===== config.mk =====
export PLATFORM = asap7
export DESIGN_NAME = muldiv_unit
export DESIGN_NICKNAME = d
export VERILOG_FILES = /design/src/rtl/muldiv_unit.sv
export SDC_FILE = /design/constraint.sdc
export NUM_CORES = 1
export LEC_CHECK = 0
export BUFFER_PORTS_ARGS = -buffer_cell BUFx4_ASAP7_75t_R
export CORE_MARGIN = 0.75
export CORE_UTILIZATION = 30
export CORNER = BC
export CTS_BUF_LIST = BUFx4_ASAP7_75t_R BUFx8_ASAP7_75t_R BUFx16f_ASAP7_75t_R
export DETAILED_ROUTE_END_ITERATION = 8
export GPL_ROUTABILITY_DRIVEN = 0
export RECOVER_POWER = 50
export SLEW_MARGIN = 20
export SYNTH_ARGS = -nofsm -noshare
export SYNTH_HDL_FRONTEND = slang
export SYNTH_SLANG_ARGS = --single-unit

===== constraint.sdc =====
# times in ps, capacitances in fF
create_clock -name clk -period 1035 [get_ports clk]
set_clock_uncertainty 10 [all_clocks]
set_input_delay 155.25 -clock clk [delete_from_list [all_inputs] [get_ports clk]]
set_output_delay 155.25 -clock clk [all_outputs]
set_load 2 [all_outputs]

===== src/rtl/muldiv_unit.sv =====
//------------------------------------------------------------------------------
// muldiv_unit: iterative RV32M multiply/divide, one bit per cycle, 32 cycles.
// Revision: 1.0
//------------------------------------------------------------------------------
`default_nettype none

module muldiv_unit #(
  parameter int XLEN = 32
) (
  input  logic            clk,
  input  logic            rst_n,
  input  logic            start,
  input  logic [2:0]      funct3,
  input  logic [XLEN-1:0] rs1_data,
  input  logic [XLEN-1:0] rs2_data,
  input  logic [4:0]      rd_addr_in,
  input  logic            flush,
  output logic            busy,
  output logic            wb_we,
  output logic [4:0]      wb_rd_addr,
  output logic [XLEN-1:0] wb_data
);

  localparam logic [1:0] S_IDLE = 2'd0;
  localparam logic [1:0] S_CALC = 2'd1;
  localparam logic [1:0] S_DONE = 2'd2;

  logic [1:0]      state;
  logic [5:0]      cnt;
  logic [2:0]      op;
  logic [4:0]      rd;
  logic [XLEN-1:0] a_raw;
  logic [XLEN-1:0] b_mag;
  logic            a_neg;
  logic            res_neg;
  logic            b_zero;
  logic [63:0]     prod;
  logic [31:0]     quo;
  logic [32:0]     rem;
  logic            we_q;

  logic        a_sgn_in, b_sgn_in, a_neg_in, b_neg_in;
  logic [31:0] a_mag_in, b_mag_in;

  assign a_sgn_in = (funct3 == 3'b001) | (funct3 == 3'b010) |
                    (funct3 == 3'b100) | (funct3 == 3'b110);
  assign b_sgn_in = (funct3 == 3'b001) | (funct3 == 3'b100) | (funct3 == 3'b110);
  assign a_neg_in = a_sgn_in & rs1_data[31];
  assign b_neg_in = b_sgn_in & rs2_data[31];
  assign a_mag_in = a_neg_in ? (~rs1_data + 32'd1) : rs1_data;
  assign b_mag_in = b_neg_in ? (~rs2_data + 32'd1) : rs2_data;

  // Shift-add: low half holds the remaining multiplier bits, high half accumulates.
  logic [32:0] mul_sum;
  logic [63:0] prod_nxt;
  assign mul_sum  = {1'b0, prod[63:32]} + (prod[0] ? {1'b0, b_mag} : 33'd0);
  assign prod_nxt = {mul_sum, prod[31:1]};

  logic [32:0] div_sh;
  logic [33:0] div_diff;
  logic        div_ok;
  logic [32:0] rem_nxt;
  logic [31:0] quo_nxt;
  assign div_sh   = {rem[31:0], quo[31]};
  assign div_diff = {1'b0, div_sh} - {2'b00, b_mag};
  assign div_ok   = ~div_diff[33];
  assign rem_nxt  = div_ok ? div_diff[32:0] : div_sh;
  assign quo_nxt  = {quo[30:0], div_ok};

  logic [63:0] prod_fix;
  logic [31:0] quo_fix, rem_fix, result;
  assign prod_fix = res_neg ? (~prod_nxt + 64'd1) : prod_nxt;
  assign quo_fix  = res_neg ? (~quo_nxt + 32'd1) : quo_nxt;
  assign rem_fix  = a_neg ? (~rem_nxt[31:0] + 32'd1) : rem_nxt[31:0];

  always_comb begin
    result = prod_fix[31:0];
    case (op)
      3'b000:                 result = prod_fix[31:0];
      3'b001, 3'b010, 3'b011: result = prod_fix[63:32];
      3'b100, 3'b101:         result = b_zero ? 32'hFFFF_FFFF : quo_fix;
      default:                result = b_zero ? a_raw : rem_fix;
    endcase
  end

  always_ff @(posedge clk) begin
    if (!rst_n) begin
      state      <= S_IDLE;
      cnt        <= 6'd0;
      op         <= 3'd0;
      rd         <= 5'd0;
      a_raw      <= '0;
      b_mag      <= '0;
      a_neg      <= 1'b0;
      res_neg    <= 1'b0;
      b_zero     <= 1'b0;
      prod       <= 64'd0;
      quo        <= 32'd0;
      rem        <= 33'd0;
      we_q       <= 1'b0;
      wb_rd_addr <= 5'd0;
      wb_data    <= '0;
    end else begin
      we_q <= 1'b0;
      if (flush) begin
        state <= S_IDLE;
      end else begin
        case (state)
          S_IDLE: if (start) begin
            op      <= funct3;
            rd      <= rd_addr_in;
            a_raw   <= rs1_data;
            b_mag   <= b_mag_in;
            a_neg   <= a_neg_in;
            res_neg <= a_neg_in ^ b_neg_in;
            b_zero  <= (rs2_data == 32'd0);
            prod    <= {32'd0, a_mag_in};
            quo     <= a_mag_in;
            rem     <= 33'd0;
            cnt     <= 6'd0;
            state   <= S_CALC;
          end
          S_CALC: begin
            cnt <= cnt + 6'd1;
            if (op[2]) begin
              quo <= quo_nxt;
              rem <= rem_nxt;
            end else begin
              prod <= prod_nxt;
            end
            // Result is formed from the final iteration so it is registered for DONE.
            if (cnt == 6'd31) begin
              state      <= S_DONE;
              we_q       <= (rd != 5'd0);
              wb_rd_addr <= rd;
              wb_data    <= result;
            end
          end
          S_DONE:  state <= S_IDLE;
          default: state <= S_IDLE;
        endcase
      end
    end
  end

  assign busy  = (state != S_IDLE);
  assign wb_we = we_q & ~flush;

endmodule

`default_nettype wire


# Word level (Yosys, flattened, before mapping)
# Cells that the tools add are included.
# classes
addsub,8
n_eq_ne,15
mux,24
bitwise_logic,19
reduce_logical,16
# ops
operator,count
32-bit two-way mux,12
64-bit two-way mux,3
"32-bit by 1-bit adder with 32-bit output, second input constant",4
32-bit NOT,4
32-bit case mux with 2 select lines,2
64-bit case mux with 2 select lines,1
32-bit case mux with 3 select lines,1
"64-bit by 1-bit adder with 64-bit output, second input constant",1
64-bit NOT,1
33-bit by 32-bit subtractor with 34-bit output,1
32-bit by 32-bit adder with 33-bit output,1
32-bit logical NOT,1
"3-bit == test, second input constant",4
6-bit case mux with 2 select lines,1
"3-bit by 2-bit == test with 1-bit output, second input constant",3
3-bit AND reduction,3
"2-bit != test, second input constant",4
4-bit AND reduction,2
"6-bit by 1-bit adder with 6-bit output, second input constant",1
"3-bit by 1-bit == test with 1-bit output, second input constant",2
"6-bit by 5-bit == test with 1-bit output, second input constant",1
6-bit two-way mux,1
1-bit NOT,5
1-bit OR,5
other kinds (13),18
# word_totals
ff_bits,249

# Depth between registers and ports, before layout
# Gate-level depths: netlist of run 1.
# depth
word_depth,8
mapped_depth,17
ltp_nobuf,15

# Worst setup path before layout of run 1
# Ideal clock, no wire load.
# synth_path
path_kind,input-to-reg
start,input rs2_data[4]
end,register b_mag[30]
setup_time_ps,15.2
arrival_ps,543.2
slack_ps,466.6
cell_stages,13
cell_sequence,OR5x1 OR4x2 OR5x1 OR3x2 OR5x1 OR5x1 OR3x2 OR2x2 OR3x2 OR3x2 OA21x2 XOR2x2 OA211x2
# synth_via
elab_chain_len,3
# synth_lines
item,line,text
start: declaration,15,"input logic [XLEN-1:0] rs2_data,"
32-bit NOT,51,assign b_mag_in = b_neg_in ? (~rs2_data + 32'd1) : rs2_data;
32-bit by 1-bit adder with 32-bit output,51,
32-bit two-way mux,51,
end signal: assignment,113,b_mag <= b_mag_in;
end: declaration,33,logic [XLEN-1:0] b_mag;
# No other way between the ends.
# A chain may end at the register's enable or synchronous reset.

# Final worst setup path of run 1
# layout_path
start,input flush
end,register a_raw[28]
# layout_via
elab_chain_len,2
# layout_lines
item,line,text
start: declaration,17,"input logic flush,"
1-bit NOT (no source line),-,
3-bit AND reduction (no source line),-,
end signal: assignment,112,a_raw <= rs1_data;
end: declaration,32,logic [XLEN-1:0] a_raw;
# No other way between the ends.

==> results.yml, run 1 <==
setup_path:
  timing.reg2reg.worst_path_depth: 14
  crit_type: "in -> reg"
  start_kind: "input pin"
  crit_cells: 7
  cp-end-kind: "register"
  worst-path-buf-inv: 4
  slowest_delay_ps: 103
  required_ps: 1080
  cp_slowest_cell: "NAND2x1"
  critical-path-top-delay-family: "buffers and inverters"
  cp_max_fo: 58
  arrival_ps: 626
  cp_cell_sequence: "BUFx4, INVx1, OA211x2, NAND2x1, BUFx2, BUFx2, OA211x2"
placement:
  place.port_buffers: 114
  place_inst: 3004
  placed_cell_area_um2: 347
  hpwl_um: 6940
grt:
  grt_max_degree: 133
  grt_pass1_wl_um: 13300
  grt_pass1_vias: 22215
  grt_usage_pct: 8.58
  grt_overflow_total: 0
drt:
  ant_nets: 0
  wirelength_um: 9160
  via_per_inst: 8.53
  firstDrtPassIters: 4
  route.detailed.wl_per_inst_um: 3.02
  vias: 25896
  drc: 0
  drtIter0Drc: 612
synthesis:
  ys_seq_area_share_pct: 21.3
  syn_area_per_cell_um2: 0.123
  synthFlopType: "DFFHQNx1"
  ys_async_sr_fraction_pct: 0
  syn_area_um2: 340
  ys_types: 45
  yosysWarnings: 1
  syn_inst: 2776
  synth-seq-cells: 249
  synth_nets: 2853
min_path:
  min_path_type: "reg -> reg"
  holdPathStages: 1
clock_tree:
  cts-root-buf: "BUFx8"
  numCtsBuffers: 17
  clkSlewWorstSetupHoldPaths_ps: 14
  hold_buffers: 0
  clkSinkCount: 249
  cts_setup_buffers: 0
  cts_tree: "built"
  clock_path_buffers: 3
  cts_max_level: 1
  ctsResizeCount: 0
  clk_latency_ps: 70
cells_and_area:
  stdcell_area_um2: 354
  layout.cells.non_filler: 3037
  syn2layout_area_growth_pct: 4.06
  nets: 2792
  num_antenna_cells: 0
  drive_gt1_share_pct: 43.3
floorplan:
  row_count: 124
  dieHeight_um: 35.2
  die_w_um: 35.2
  start_util_pct: 30.2
  ios: 115
  die_area_mm2: 0.00124
  core_area_mm2: 0.00113
power:
  power_density_mw_per_mm2: 3000
  ir_drop_uv: 1420
  power.leakage_uw: 0.252
timing:
  slew_headroom_pct: 12.0
  setup_viol: 0
  finalCriticalPeriod_ps: 581
  totalNegativeSetupSlack_ps: 0
  max_freq_mhz: 1720
  finalMaxSlewViolations: 0
  whs_ps: 33.7
  final-hold-violation-count: 0
  fin_crit_sh_pct: 56.1
  worst_pin_slew_ps: 282
  rsz0062_at_grt: "false"
run_status:
  status: "finished clean"
flow_run:
  drv.max_cap_violation_count: 0
==> registers in the layout, summed over array words and instances, names as in the netlist, 3 cells and up <==
register / flops
cnt: 6
op: 3
rd: 5
quo: 32
wb_data: 32
wb_rd_addr: 5
b_mag: 32
rem: 32
a_raw: 32
prod: 64
==> cell type report <==
class / count / area [um^2]
well taps: 311 / 9.07
multi-input cells: 2135 / 244
inverters: 178 / 7.80
clock inverters: 9 / 1.11
flip-flops and latches: 249 / 72.6
clock buffers: 21 / 6.01
repair buffers: 134 / 13.4
fillers: 5280 / 772
==> worst paths after layout <==
kind | slack, ps | end | start
worst min register to register | 34 | wb_data[26] | wb_data[26]
worst max register to register | 466 | wb_data[24] | b_mag[6]
worst min-delay path | 34 | wb_data[26] | wb_data[26]
worst max-delay path | 454 | a_raw[28] | flush
==> cells in the final DEF, fill, tap and decap left out, types with 52 or more instances in the layout <==
cell type,count
OA21x2,155
INVx1,177
OR3x1,103
NAND2x1,171
XOR2x2,71
XNOR2x2,220
BUFx4,113
AOI21x1,52
AO21x1,218
OAI22x1,64
DFFHQNx1,247
NOR2x1,96
OA211x2,176
AND3x1,108
OR2x2,62
AND2x2,213
==> layer usage <==
| metal | vias up | track usage (%) | routed length [um] |
|---|---|---|---|
| M7 | - | 0 | 0 |
| M6 | 0 | 0 | 0 |
| M5 | 2 | 1.05 | 141 |
| M4 | 124 | 2.21 | 811 |
| M3 | 1226 | 17.6 | 4470 |
| M2 | 14755 | 20.6 | 3740 |
| M1 | 9789 | - | - |
==> synth_stat cells, drive strengths merged, types with 71 or more instances <==
library cell    n  area share, %
DFFHQN        249             21
NOR2           96            2.5
AO21          218            5.6
XOR2           71            3.3
NAND2         172            4.4
OA21          155            4.6
XNOR2         220             10
INV           178            2.3
AND2          213            5.5
OA211         176            6.0
OR3           111            2.9
AND3          108            2.8
BUF           214            4.6
==> logic make-up after synthesis <==
family / after synthesis / synth area share, %
AND/OR/NAND/NOR: 899 / 24.5
flip-flops: 249 / 21.3
adder cells (fa/ha/maj): 31 / 1.22
AO/OA/AOI/OAI: 914 / 32.4
buffers and inverters: 392 / 6.93
XOR/XNOR: 291 / 13.7
==> stage by stage <==
step / setup slack [ps] / util [%] / total power (uW)
CTS: 489 / 31.5 / 1070
global placement: 426 / 30.8 / 746
detailed placement: 425 / 30.8 / 748
finish: 454 / 31.4 / 1060
global route: 443 / 31.4 / 1090
floorplan: 467 / - / 704
==> report_power, final <==
| group | internal, uW | switching, uW |
|---|---|---|
| registers | 384 | 32.4 |
| clock network | 169 | 155 |
| logic | 169 | 152 |
Power figures use the tool's default switching activity.
==> run 2, diff against run 1 <==
==> constraint.sdc (replaced) <==
# times in ps, capacitances in fF
create_clock -name clk -period 480 [get_ports clk]
set_clock_uncertainty 10 [all_clocks]
set_input_delay 72 -clock clk [delete_from_list [all_inputs] [get_ports clk]]
set_output_delay 72 -clock clk [all_outputs]
set_load 2 [all_outputs]
==> results.yml, run 2 (synthesis gave the netlist of run 1 again) <==
run_status:
  status: "finished clean"
clock_tree:
  hold_buffers: 0
  numCtsBuffers: 17
  cts-root-buf: "BUFx8"
  clk_latency_ps: 71
  cts_setup_buffers: 0
  ctsResizeCount: 0
  clkSinkCount: 249
  clock_path_buffers: 3
  clkSlewWorstSetupHoldPaths_ps: 15
  cts_tree: "built"
  cts_max_level: 1
floorplan:
  row_count: 124
  core_area_mm2: 0.00113
  dieHeight_um: 35.2
  die_w_um: 35.2
  ios: 115
  die_area_mm2: 0.00124
  start_util_pct: 30.2
grt:
  grt_util_m2_pct: 21.5
  gr-usage-m4_pct: 2.01
  grt_overflow_total: 0
  grt_max_degree: 75
  grt_pass1_wl_um: 13700
  busiest_layer: "M2"
  grt_pass1_vias: 22630
  grt_usage_pct: 8.92
  m3_usage_pct: 18.5
power:
  power.leakage_uw: 0.261
  power_uw: 2310
  ir_drop_uv: 2850
  power_density_mw_per_mm2: 6380
timing:
  whs_ps: 15.2
  totalNegativeSetupSlack_ps: 0
  max_freq_mhz: 2150
  slew_headroom_pct: 27.8
  worst_pin_slew_ps: 231
  setup_viol: 0
  fin_crit_sh_pct: 97.0
  finalCriticalPeriod_ps: 466
  final-hold-violation-count: 0
  rsz0062_at_grt: "false"
  finalMaxSlewViolations: 0
cells_and_area:
  nets: 2874
  layout.cells.non_filler: 3119
  final_cell_mix: "DFFHQNx1 (247), XNOR2x2 (220), AO21x1 (218)"
  num_antenna_cells: 0
  regMostFlops: "prod"
  num-fill-cells: 5398
  final_common_cell: "DFFHQNx1"
  largest_register_ffs: 64
  drive_gt1_share_pct: 44.9
  syn2layout_area_growth_pct: 6.34
setup_path:
  crit_type: "reg -> reg"
  cp_max_fo: 4
  required_ps: 524
  arrival_ps: 510
  slowest_delay_ps: 44
  cp_cell_sequence: "AND5x1, AND4x1, AND5x2, AND3x1, AND3x1, AND4x1, AND4x1, AND5x1, AND5x1, BUFx3, AO31x2, XNOR2x2, OA211x2, AOI221x1"
  cp-end-kind: "register"
  start_kind: "register"
  cp_slowest_cell: "DFFHQNx1"
drt:
  route.detailed.wl_per_inst_um: 3.05
  wirelength_um: 9510
  drc: 0
  via_per_inst: 8.50
  ant_nets: 0
  firstDrtPassIters: 4
  vias: 26500
  drtIter0Drc: 707
placement:
  place.port_buffers: 114
  hpwl_um: 7430
  place_inst: 3087
flow_run:
  drv.max_cap_violation_count: 0
min_path:
  min_path_type: "in -> reg"
run 2: cell types whose count changed in the layout (fill, tap and decap cells not counted), moves of 3 or more:
cell and delta:
BUFx3 +71, BUFx8 +4, BUFx4 +3, BUFx6f +11
run 2: cell type report:
class	instances	area (um^2)	area share, %
multi-input combinational	2135	244	67.5
clock buffer	25	6.27	1.73
tap	311	9.07	2.51
clock inverter	5	0.685	0.189
inverter	178	7.80	2.15
timing repair buffer	216	21.3	5.89
sequential	249	72.6	20.1
run 2: power by group:
part           switching [uW]  internal, uW  leakage [uW]
combinational             358           383         0.214
clock                     319           368       0.00645
sequential               53.9           829        0.0408
run 2: final timing paths:
path / start / endpoint / slack (ps) / cells past startpoint
max: prod[3] / wb_data[27] / 14 / 14
min: rd_addr_in[1] / rd[1] / 15 / 2
max reg2reg: prod[3] / wb_data[27] / 14 / 14
min reg2reg: wb_data[27] / wb_data[27] / 34 / 1
run 2: metal layers:
metal	wire, um	vias up
M1	-	9953
M2	3870	15101
M7	0	-
M5	118	2
M4	820	105
M3	4700	1339
M6	0	0
run 2: worst max-delay path, delay by kind of cell (launching register included):
kind	cells	cell delay, ps
flops	1	44
compound gates	3	49
xor+xnor	1	25
simple gates	9	295
buf+inv	1	19
run 2: stage by stage:
step	util, %	cell area [um^2]	worst slack, ps
after floorplan	-	340	0.754
after global placement	31.5	355	-12.5
after detailed placement	31.5	355	-13.3
after CTS	32.1	362	16.9
after global routing	32.1	362	6.15
final	32.1	362	14.3
==> run 3, diff against run 2 <==
==> constraint.sdc (replaced) <==
# times in ps, capacitances in fF
create_clock -name clk -period 480 [get_ports clk]
set_clock_uncertainty 10 [all_clocks]
set_input_delay 96 -clock clk [delete_from_list [all_inputs] [get_ports clk]]
set_output_delay 96 -clock clk [all_outputs]
set_load 2 [all_outputs]
==> results.yml, run 3 (synthesis gave the netlist of run 1 again) <==
setup_path:
  crit_type: "reg -> reg"
  arrival_ps: 512
  timing.reg2reg.worst_path_depth: 15
  start_kind: "register"
  r2r_slack_ps: 8
  cp-end-kind: "register"
  r2r-end: "wb_data[26]"
  required_ps: 520
  cp_max_fo: 19
  regToRegStartpoint: "b_mag[6]"
drt:
  drt-m2-wl_um: 3900
  ant_nets: 0
  via_per_inst: 8.43
  drtIter0Drc: 602
  firstDrtPassIters: 4
  route.m4.wl_um: 744
  route.m3.wl_um: 4680
  drc: 0
  vias: 26378
  wirelength_um: 9500
  route.detailed.wl_per_inst_um: 3.04
run_status:
  status: "finished with violations"
  violations: "capacitance limit"
floorplan:
  row_count: 124
  die_area_mm2: 0.00124
  die_w_um: 35.2
  core_area_mm2: 0.00113
  start_util_pct: 30.2
  ios: 115
  dieHeight_um: 35.2
clock_tree:
  cts_tree: "built"
  clkSlewWorstSetupHoldPaths_ps: 13
  clock_path_buffers: 3
  ctsResizeCount: 0
  numCtsBuffers: 17
  cts_max_level: 1
  cts-root-buf: "BUFx8"
  hold_buffers: 0
  clkSinkCount: 249
  cts_setup_buffers: 0
  clk_latency_ps: 71
cells_and_area:
  final_common_cell: "DFFHQNx1"
  largest_register_ffs: 64
  nets: 2883
  layout.cells.non_filler: 3128
  num_antenna_cells: 0
  utilization_pct: 32.2
  num-fill-cells: 5329
  final_cell_mix: "DFFHQNx1 (247), XNOR2x2 (220), AO21x1 (218)"
  drive_gt1_share_pct: 45.1
  syn2layout_area_growth_pct: 6.40
  regMostFlops: "prod"
grt:
  grt_pass1_wl_um: 13800
  grt_max_degree: 91
  grt_usage_pct: 8.92
  grt_pass1_vias: 22694
  grt_overflow_total: 0
power:
  power.leakage_uw: 0.262
  ir_drop_uv: 3450
  power.switching_fraction_pct: 32.1
  clkPwrFrac_pct: 29.7
  p_comb_share_pct: 32.0
  switchingPower_uw: 739
  seqPwrFrac_pct: 38.3
  p_int_uw: 1570
  power_uw: 2310
  power_density_mw_per_mm2: 6370
timing:
  final-hold-violation-count: 0
  slew_headroom_pct: 5.20
  worst_pin_slew_ps: 303
  fin_crit_sh_pct: 98.3
  rsz0062_at_grt: "false"
  max_freq_mhz: 2120
  finalCriticalPeriod_ps: 472
  setup_viol: 0
  worst_slack_ps: 7.99
  finalMaxSlewViolations: 0
placement:
  place_inst: 3098
  place.port_buffers: 114
  hpwl_um: 7460
  pre_cts_ws_ps: -42.8
min_path:
  min_path_type: "reg -> reg"
  holdCritStartpoint: "wb_data[25]"
  hold_end: "wb_data[25]"
  holdPathStages: 1
flow_run:
  drv.max_cap_violation_count: 1
-- run 3: worst max-delay path, cell delays in order, from the launching register on --
cell	delay [ps]
DFFHQNx1	65
XNOR2x2	33
AND2x2	20
AO32x1	25
AOI221x1	20
OAI21x1	28
AOI211x1	27
BUFx6f	23
BUFx3	29
AND3x1	25
AO31x2	23
OA211x2	32
XOR2x2	25
AO221x1	25
AOI21x1	9
AOI221x1	14
-- run 3: final cells by class --
| type | count | area (um^2) | area share, % |
|---|---|---|---|
| repair buffers | 225 | 21.7 | 5.98 |
| clock inverters | 8 | 0.875 | 0.242 |
| multi-input cells | 2135 | 244 | 67.4 |
| flip-flops and latches | 249 | 72.6 | 20.1 |
| inverters | 178 | 7.79 | 2.15 |
| clock buffers | 22 | 5.89 | 1.63 |
| well taps | 311 | 9.07 | 2.50 |
-- run 3: worst max path at each step --
stage | from | end | slack, ps | depth (start not counted)
after floorplan | rs2_data[0] | b_mag[30] | -7 | 13
after global placement | rs2_data[0] | b_mag[30] | -42 | 14
after detailed placement | rs2_data[0] | b_mag[30] | -43 | 14
after CTS | b_mag[2] | wb_data[27] | 15 | 14
after global routing | b_mag[6] | wb_data[26] | 1 | 15
final | b_mag[6] | wb_data[26] | 8 | 15
-- run 3: per-layer routing --
metal  track usage, %  up-vias
M2               21.6    14991
M3               18.5     1291
M5               1.16        2
M4               1.78      123
M7                  0        -
M1                  -     9971
M6                  0        0
-- run 3: power by group through the flow --
stage	Combinational (uW)	Sequential (uW)	Clock, uW
finish	738	883	686
global route	762	885	715
CTS	735	884	693
detailed placement	733	908	0
global placement	732	909	0
floorplan	635	883	0
-- run 3: per-stage QoR --
stage	area [um^2]	hold WS [ps]	setup TNS, ps
after global routing	362	34.7	0
final	362	34.3	0
after CTS	363	34.2	0
after global placement	356	33.2	-201
after detailed placement	356	33.9	-212
after floorplan	340	30.7	-10.4
